`config.mk`:
```
export PLATFORM = asap7
export DESIGN_NAME = spi_tx_shifter
export DESIGN_NICKNAME = d
export VERILOG_FILES = /design/src/rtl/spi_tx_shifter.sv
export SDC_FILE = /design/constraint.sdc
export NUM_CORES = 1
export LEC_CHECK = 0
export ABC_CLOCK_PERIOD_IN_PS = 580
export CORE_AREA = 1.5 1.5 9.7 9.9
export CORNER = WC
export DETAILED_ROUTE_END_ITERATION = 16
export DIE_AREA = 0 0 11.2 11.4
export DONT_BUFFER_PORTS = 1
export PLACE_DENSITY = 0.73
export SLEW_MARGIN = 10
export SYNTH_ARGS = -nofsm -noshare
export SYNTH_HDL_FRONTEND = slang
export SYNTH_SLANG_ARGS = --single-unit
```
`constraint.sdc`:
```
# times in ps, capacitances in fF
create_clock -name SPITX_Clk -period 580 [get_ports SPITX_Clk]
set_clock_uncertainty 5 [all_clocks]
set_input_delay 29 -clock SPITX_Clk [delete_from_list [all_inputs] [get_ports SPITX_Clk]]
set_output_delay 29 -clock SPITX_Clk [all_outputs]
set_load 1 [all_outputs]
```
`src/rtl/spi_tx_shifter.sv`:
```
// spi_tx_shifter
//   Serialising stage that sits directly after the single-entry output FIFO.
//   It accepts one FWIDTH-bit byte over the FIFO's active-low
//   ready / loading / data-ready handshake. It then shifts the byte out
//   MSB-first as an SPI mode-0 master (SCLK idles low). At the same time it
//   captures MISO into a receive register.
//
// Handshake (active-low, both sides registered):
//   The block advertises SPITX_RcvrRdyN=0 while idle and enabled. A byte
//   transfers on the edge where SPITX_RcvrRdyN=0 and SPITX_DataRdyN=0 are
//   both sampled. The block then holds SPITX_RcvrLoadingN=0, which the FIFO
//   reports as Full, until the FIFO releases its entry (SPITX_DataRdyN
//   sampled 1). Only then does the shift start.
//
// Ports:
//   SPITX_Clk, SPITX_Rst     clock, synchronous active-high reset
//   SPITX_En                 gates advertising ready; never aborts a transfer
//   SPITX_Data_In            byte from FIFO, sampled only on the IDLE->LOAD edge
//   SPITX_DataRdyN           FIFO holds a byte (active-low)
//   SPITX_RcvrRdyN           block can accept a byte (active-low)
//   SPITX_RcvrLoadingN       byte captured, FIFO entry not yet released
//   SPITX_Sclk/Mosi/Miso/CsN SPI master pins
//   SPITX_RxData/RxValid     last received byte and its one-cycle strobe
//   SPITX_Busy               high in any state other than IDLE
module spi_tx_shifter #(
  parameter int FWIDTH = 8,
  parameter int CLKDIV = 2
) (
  input  logic              SPITX_Clk,
  input  logic              SPITX_Rst,
  input  logic              SPITX_En,
  input  logic [FWIDTH-1:0] SPITX_Data_In,
  input  logic              SPITX_DataRdyN,
  output logic              SPITX_RcvrRdyN,
  output logic              SPITX_RcvrLoadingN,
  output logic              SPITX_Sclk,
  output logic              SPITX_Mosi,
  input  logic              SPITX_Miso,
  output logic              SPITX_CsN,
  output logic [FWIDTH-1:0] SPITX_RxData,
  output logic              SPITX_RxValid,
  output logic              SPITX_Busy
);

  localparam int DIVW = $clog2(2 * CLKDIV);
  localparam int BW   = $clog2(FWIDTH + 1);

  localparam logic [DIVW-1:0] DIV_HALF = DIVW'(CLKDIV - 1);
  localparam logic [DIVW-1:0] DIV_FULL = DIVW'(2 * CLKDIV - 1);
  localparam logic [BW-1:0]   BIT_LAST = BW'(FWIDTH - 1);

  typedef enum logic [1:0] {
    S_IDLE  = 2'd0,
    S_LOAD  = 2'd1,
    S_SHIFT = 2'd2,
    S_DONE  = 2'd3
  } state_t;

  state_t            state_q, state_d;
  logic              rdy_n_q, rdy_n_d;
  logic              loading_n_q, loading_n_d;
  logic              cs_n_q, cs_n_d;
  logic              sclk_q, sclk_d;
  logic              mosi_q, mosi_d;
  logic [FWIDTH-1:0] shift_q, shift_d;
  logic [FWIDTH-1:0] rx_shift_q, rx_shift_d;
  logic [FWIDTH-1:0] rx_data_q, rx_data_d;
  logic              rx_valid_q, rx_valid_d;
  logic [DIVW-1:0]   div_q, div_d;
  logic [BW-1:0]     bit_q, bit_d;

  always_comb begin
    state_d     = state_q;
    rdy_n_d     = rdy_n_q;
    loading_n_d = loading_n_q;
    cs_n_d      = cs_n_q;
    sclk_d      = sclk_q;
    mosi_d      = mosi_q;
    shift_d     = shift_q;
    rx_shift_d  = rx_shift_q;
    rx_data_d   = rx_data_q;
    rx_valid_d  = 1'b0;
    div_d       = div_q;
    bit_d       = bit_q;

    case (state_q)
      S_IDLE: begin
        rdy_n_d = ~SPITX_En;
        if (!rdy_n_q && !SPITX_DataRdyN) begin
          shift_d     = SPITX_Data_In;
          rdy_n_d     = 1'b1;
          loading_n_d = 1'b0;
          state_d     = S_LOAD;
        end
      end

      S_LOAD: begin
        if (SPITX_DataRdyN) begin
          loading_n_d = 1'b1;
          cs_n_d      = 1'b0;
          mosi_d      = shift_q[FWIDTH-1];
          div_d       = '0;
          bit_d       = '0;
          state_d     = S_SHIFT;
        end
      end

      S_SHIFT: begin
        div_d = div_q + 1'b1;
        // Rising SCLK half-way through the bit: MISO is sampled here.
        if (div_q == DIV_HALF) begin
          sclk_d     = 1'b1;
          rx_shift_d = {rx_shift_q[FWIDTH-2:0], SPITX_Miso};
        end
        // Falling SCLK ends the bit. MOSI changes only here, so it is stable
        // across every rising edge.
        if (div_q == DIV_FULL) begin
          sclk_d = 1'b0;
          div_d  = '0;
          bit_d  = bit_q + 1'b1;
          if (bit_q == BIT_LAST) begin
            // The DONE-cycle outputs are registered on entry. CsN, Mosi,
            // RxData and RxValid are therefore already valid during the
            // single DONE cycle, and CsN is low for exactly the SHIFT length.
            cs_n_d     = 1'b1;
            mosi_d     = 1'b1;
            rx_data_d  = rx_shift_q;
            rx_valid_d = 1'b1;
            state_d    = S_DONE;
          end else begin
            shift_d = {shift_q[FWIDTH-2:0], 1'b0};
            mosi_d  = shift_q[FWIDTH-2];
          end
        end
      end

      S_DONE: begin
        // Ready is already asserted during the first IDLE cycle.
        rdy_n_d = ~SPITX_En;
        state_d = S_IDLE;
      end

      default: state_d = S_IDLE;
    endcase
  end

  always_ff @(posedge SPITX_Clk) begin
    if (SPITX_Rst) begin
      state_q     <= S_IDLE;
      rdy_n_q     <= 1'b1;
      loading_n_q <= 1'b1;
      cs_n_q      <= 1'b1;
      sclk_q      <= 1'b0;
      mosi_q      <= 1'b1;
      shift_q     <= '0;
      rx_shift_q  <= '0;
      rx_data_q   <= '0;
      rx_valid_q  <= 1'b0;
      div_q       <= '0;
      bit_q       <= '0;
    end else begin
      state_q     <= state_d;
      rdy_n_q     <= rdy_n_d;
      loading_n_q <= loading_n_d;
      cs_n_q      <= cs_n_d;
      sclk_q      <= sclk_d;
      mosi_q      <= mosi_d;
      shift_q     <= shift_d;
      rx_shift_q  <= rx_shift_d;
      rx_data_q   <= rx_data_d;
      rx_valid_q  <= rx_valid_d;
      div_q       <= div_d;
      bit_q       <= bit_d;
    end
  end

  assign SPITX_RcvrRdyN     = rdy_n_q;
  assign SPITX_RcvrLoadingN = loading_n_q;
  assign SPITX_CsN          = cs_n_q;
  assign SPITX_Sclk         = sclk_q;
  assign SPITX_Mosi         = mosi_q;
  assign SPITX_RxData       = rx_data_q;
  assign SPITX_RxValid      = rx_valid_q;
  assign SPITX_Busy         = (state_q != S_IDLE);

endmodule

```
=== After elaboration in Yosys (flattened, before gate mapping) ===
Index checks and enable logic that the tools add are counted.

* Input bits: 13
* Flip-flop bits (word level): 38
* Logic and storage cells: 79
* Output and inout bits: 15

* Reductions and logical operators: 20
* Add/subtract/negate cells: 2
* Bitwise logic cells: 3
* Equal/unequal tests: 11
* Mux-type cells: 31

{| class="wikitable"
|+ Operators with widths
! cell !! number
|-
| $mux 8 || 3
|-
| $pmux 8 s2 || 1
|-
| $mux 1 || 12
|-
| $mux 2 || 6
|-
| $reduce_and 4->1 || 3
|-
| $reduce_bool 2->1 || 6
|-
| $ne 2x2->1 const B || 5
|-
| $reduce_and 3->1 || 3
|-
| $mux 4 || 2
|-
| $pmux 1 s2 || 4
|-
| $pmux 2 s4 || 1
|-
| $pmux 4 s2 || 1
|-
| $eq 2x2->1 const B || 3
|-
| $reduce_and 2->1 || 3
|-
| $add 4x1->4 const B || 1
|-
| $eq 2x1->1 const B || 2
|-
| $eq 4x3->1 const B || 1
|-
| $pmux 2 s2 || 1
|-
| $not 1->1 || 3
|-
| $reduce_or 3->1 || 1
|-
| $add 2x1->2 const B || 1
|-
| $logic_not 1->1 || 2
|-
| $logic_not 2->1 || 1
|-
| $logic_and 1x1->1 || 1
|}

=== Logic depth before layout (Yosys ltp) ===
* Word-level depth: 4
* Depth in mapped cells: 8

=== Least setup slack after synthesis ===
OpenSTA, ideal clock, no wires.

* Kind: register to register
* Start point: reg state_q[1]
* End point: reg shift_q[5]
* Slack: 201.6 ps
* Cell stages (with the launch flop): 7
* Data arrival time: 365.5 ps
* Path buffers: 2
* Period minus slack after synthesis: 378.4 ps
* Required time: 567.1 ps
* Cells stage by stage: DFFHQNx1 -> BUFx6f -> OR3x1 -> OA31x2 -> OR5x1 -> OA211x2 -> BUFx6f

* Longest elaborated chain between the ends: 3
* Elaborated cells between the ends (all ways): 8
* Those cells by class: 4 x eq/ne; 1 x mux; 3 x reduce/logical

{| class="wikitable"
|+ Ends and longest elaborated chain
! what !! line !! text
|-
| from (decl) || 59 || <nowiki>state_t state_q, state_d;</nowiki>
|-
| from (signal assigned) || 162 || <nowiki>state_q <= state_d;</nowiki>
|-
| $eq 2x2->1 or $logic_not 2->1 (tied branches) || 86 || <nowiki>case (state_q)</nowiki>
|-
| $ne 2x2->1 (no line) or $reduce_bool 2->1 (tied branches) || n/a ||
|-
| $reduce_and 4->1 (no line) || n/a ||
|-
| to (signal assigned) || 168 || <nowiki>shift_q <= shift_d;</nowiki>
|-
| to (decl) || 65 || <nowiki>logic [FWIDTH-1:0] shift_q, shift_d;</nowiki>
|}

Several ways; a longest one is shown, not always the timed one.
A chain may end at the register's enable or synchronous reset.

=== Worst setup path after layout ===
* Start point: reg state_q[0]
* End point: reg rx_shift_q[0]

* Longest elaborated chain between the ends: 2

{| class="wikitable"
|+ Ends and longest elaborated chain
! what !! line !! text
|-
| $eq 2x2->1 || 86 ||
|-
| $reduce_and 2->1 (no line) || n/a ||
|-
| to (signal assigned) || 169 || <nowiki>rx_shift_q <= rx_shift_d;</nowiki>
|-
| to (decl) || 66 || <nowiki>logic [FWIDTH-1:0] rx_shift_q, rx_shift_d;</nowiki>
|}

No other way between the ends.

==> metrics.md <==
| Metric | Value |
|---|---|
| Final critical-path required period | `442.5 ps` |
| CP Capture Point | `rx_shift_q[0]` |
| Final nets | `238` |
| Post-CTS setup buffers | `0` |
| Cell leakage power | `361.3 nW` |
| Routed WL | `496 um` |
| Pwr dens | `3582 nW/um^2` |
| PortBufs | `0` |
| Overflow after GRT | `0` |
| Dpl cell area | `27.72 sq um` |
| Status | `completed` |
| Clock network power share | `29.6%` |
| Top sig layer | `M5` |
| Net Sw Frac | `26.52%` |
| CP Data Arrival Time | `501 ps` |
| Crit-path max FO | `16` |
| DRT Pass-1 Iters | `2` |
| Post-synthesis register bit count | `38` |
| R2r startpoint | `state_q[0]` |
| DRC errors left | `0` |
| Gate power share | `9.6%` |
| Syn_nets | `255` |
| H-tree depth | `2` |
| Mapped cell area | `29.31 sq um` |
| Area Growth Syn to Fin | `-0.3491%` |
| R2R cell count | `5` |
| Via count | `1,977` |
| Net Switching | `0.02774 mW` |
| RD Place Congestion | `0.5338` |
| Max Slew Vio Count | `0` |
| Pint | `0.07649 mW` |
| Internal reg-to-reg setup slack | `138 ps` |
| M3 wire len | `227 um` |
| CP required | `638 ps` |
| Initial core utilization | `44.37%` |
| Rows | `30` |
| TritonCTS clock tree | `done` |
| Critical path class | `flip-flop to flip-flop` |
| Post-synth cell types | `28` |
| I/O pins | `28` |
| Die extent in y | `11.40 um` |
| Final Cycle Share | `76.29%` |
| WL M2 | `194 um` |
| Worst skew pair latency | `81 ps` |
| CP Launch Type | `flip-flop` |
| DRT iter0 DRCs | `43` |
| Clk root buf | `BUFx2` |
| Slew @ Worst Pin | `199.7 ps` |
| Relative slew slack | `37.58%` |
| Worst R2R End | `rx_shift_q[0]` |
| Crit end category | `flip-flop` |
| First-pass GRT wire length | `804 um` |
| TritonCTS Buffers | `5` |
| Mapped Cells | `242` |
| Worst Setup SP | `state_q[0]` |
| Vias per cell | `6.913` |
| Clk sinks | `38` |
| Post-route ant nets | `0` |
| Ys Warns | `1` |
| Syn_area_per_cell | `0.1211 sq um` |
| IR drop worst, VDD | `1.134 mV` |
| M4 WL | `47 um` |
| Final instance area | `29.20 sq um` |
| DR WL/cell | `1.734 um` |
| Sum of negative setup slack | `0 ps` |
| Final setup viols | `0` |
| FMAX | `2.260 GHz` |
| Final hold vios | `0` |
| Min-delay worst type | `input pin to flip-flop` |
| Core ar. | `66.05 sq um` |
| Dpl hpwl | `352 um` |
| Layout cell share with drive strength beyond 1 | `31.42%` |
| CTS Buffer Depth | `2` |
| Number of global-route vias before repair | `1,724` |
| Clk slew on worst S/H paths | `61 ps` |
| Sequential share of power | `60.8%` |
| Gr usage total | `4.763%` |
| Unrepaired setup endpoints after global routing | `false` |
| Inserted Diodes | `0` |
| Largest net degree at the start of global routing | `20` |
| Post-synthesis sequential area ratio | `37.81%` |
| Die area | `127.7 sq um` |
| Die Wd | `11.20 um` |
| Max Cap Violations | `0` |
## area by class of cell
cell class              instances  area, sq um
clock buffers                   5       0.3645
flip-flops and latches         38        11.08
clock inverters                 3       0.2479
fillers                       317        36.84
repair buffers                 17        1.239
well taps                      60        1.750
inverters                      39        1.720
multi-input cells             124        12.80
## critical path, stage by stage (launching register included)
cell and delay [ps]:
DFFHQNx1 133, INVx2 44, OR4x1 131, NAND2x1 36, OA211x2 45, BUFx2 28
## power by group through the flow
stage	Combinational, mW	Clock (mW)	Sequential [mW]
final	0.0100	0.0310	0.0636
after global routing	0.0105	0.0328	0.0637
after CTS	0.00998	0.0312	0.0636
after global placement	0.00871	0	0.0662
after detailed placement	0.00874	0	0.0663
after floorplan	0.0106	0	0.0660
## synthesized netlist by cell type
| cell | instances | area (sq um) |
|---|---|---|
| DFFHQNx1 | 38 | 11.08 |
| INVx1 | 38 | 1.662 |
| BUFx2 | 26 | 1.895 |
| OA211x2 | 26 | 3.033 |
| AND3x1 | 17 | 1.487 |
| AO21x1 | 14 | 1.225 |
| NAND2x1 | 12 | 1.050 |
| OA21x2 | 12 | 1.225 |
| OR3x1 | 9 | 0.7873 |
| BUFx6f | 8 | 1.166 |
| OR5x1 | 7 | 0.8165 |
| BUFx3 | 6 | 0.5249 |
| AND2x2 | 5 | 0.4374 |
| NOR2x1 | 4 | 0.3499 |
| AND4x1 | 3 | 0.3062 |
| AND5x1 | 2 | 0.2333 |
| AO221x1 | 2 | 0.2916 |
| NOR3x1 | 2 | 0.3208 |
| OR4x1 | 2 | 0.2041 |
| AO32x1 | 1 | 0.1166 |
| AOI211x1 | 1 | 0.1750 |
| AOI21x1 | 1 | 0.1166 |
| AOI22x1 | 1 | 0.1458 |
| BUFx4f | 1 | 0.1166 |
| INVx2 | 1 | 0.05832 |
| OA22x2 | 1 | 0.1458 |
| OA31x2 | 1 | 0.2187 |
| OAI21x1 | 1 | 0.1166 |
## what timing repair did
| item | 4_1_cts | 5_1_grt |
|---|---|---|
| gates resized for setup | 0 | 0 |
| hold buffers | 12 | 0 |
| endpoints found under the hold margin | 11 | 0 |
## cell usage in the layout, fill, tap and decap left out, types with 3 or more instances in the layout
| master | count |
|---|---|
| AND4x1 | 3 |
| AND3x1 | 17 |
| INVx1 | 38 |
| OA211x2 | 26 |
| BUFx2 | 22 |
| OR3x1 | 9 |
| AO21x1 | 14 |
| OR5x1 | 7 |
| DFFHQNx1 | 38 |
| AND2x2 | 5 |
| NAND2x1 | 12 |
| OA21x2 | 12 |
| NOR2x1 | 4 |
## cells by family after synthesis
| family | after synthesis | share of synthesized area, % |
|---|---|---|
| buffers and inverters | 80 | 18.51 |
| AOI/OAI and AO/OA | 61 | 23.23 |
| DFF | 38 | 37.81 |
| and+or+nand+nor | 63 | 20.45 |
## worst min path at each step
stage | startpoint | end | slack (ps) | cells past startpoint
final | SPITX_En | SPITX_RcvrRdyN | 6 | 4
after global routing | SPITX_Miso | rx_shift_q[0] | 2 | 3
after CTS | SPITX_En | SPITX_RcvrRdyN | 4 | 4
after detailed placement | SPITX_Rst | shift_q[0] | 17 | 1
after global placement | SPITX_Rst | shift_q[0] | 17 | 1
after floorplan | SPITX_Data_In[0] | shift_q[0] | 35 | 2
## through the flow
| step | total power [mW] | cells | util, % | hold WS [ps] | setup WS (ps) |
|---|---|---|---|---|---|
| floorplan | 0.07662 | 242 | - | 34.96 | 201.6 |
| global placement | 0.07495 | 266 | 41.96 | 17.17 | 161.7 |
| detailed placement | 0.07499 | 266 | 41.96 | 17.05 | 162.6 |
| CTS | 0.1048 | 286 | 44.22 | 4.125 | 144.6 |
| global route | 0.1071 | 286 | 44.22 | 1.821 | 120.0 |
| finish | 0.1046 | 286 | 44.22 | 6.222 | 137.5 |
## state kept, by name, summed over array words and instances (netlist names)
signal,flops
SPITX_RxData,8
rx_shift_q,8
shift_q,8
bit_q,4
div_q,2
state_q,2
SPITX_CsN,1
SPITX_Mosi,1
SPITX_RcvrLoadingN,1
SPITX_RcvrRdyN,1
SPITX_RxValid,1
SPITX_Sclk,1
## per-layer routing
metal,GRT usage (%),vias up
M3,8.361,112
M7,0,-
M2,11.27,1068
M6,0,0
M5,1.957,0
M1,-,773
M4,1.831,24
(Power assumes the default switching activity.)
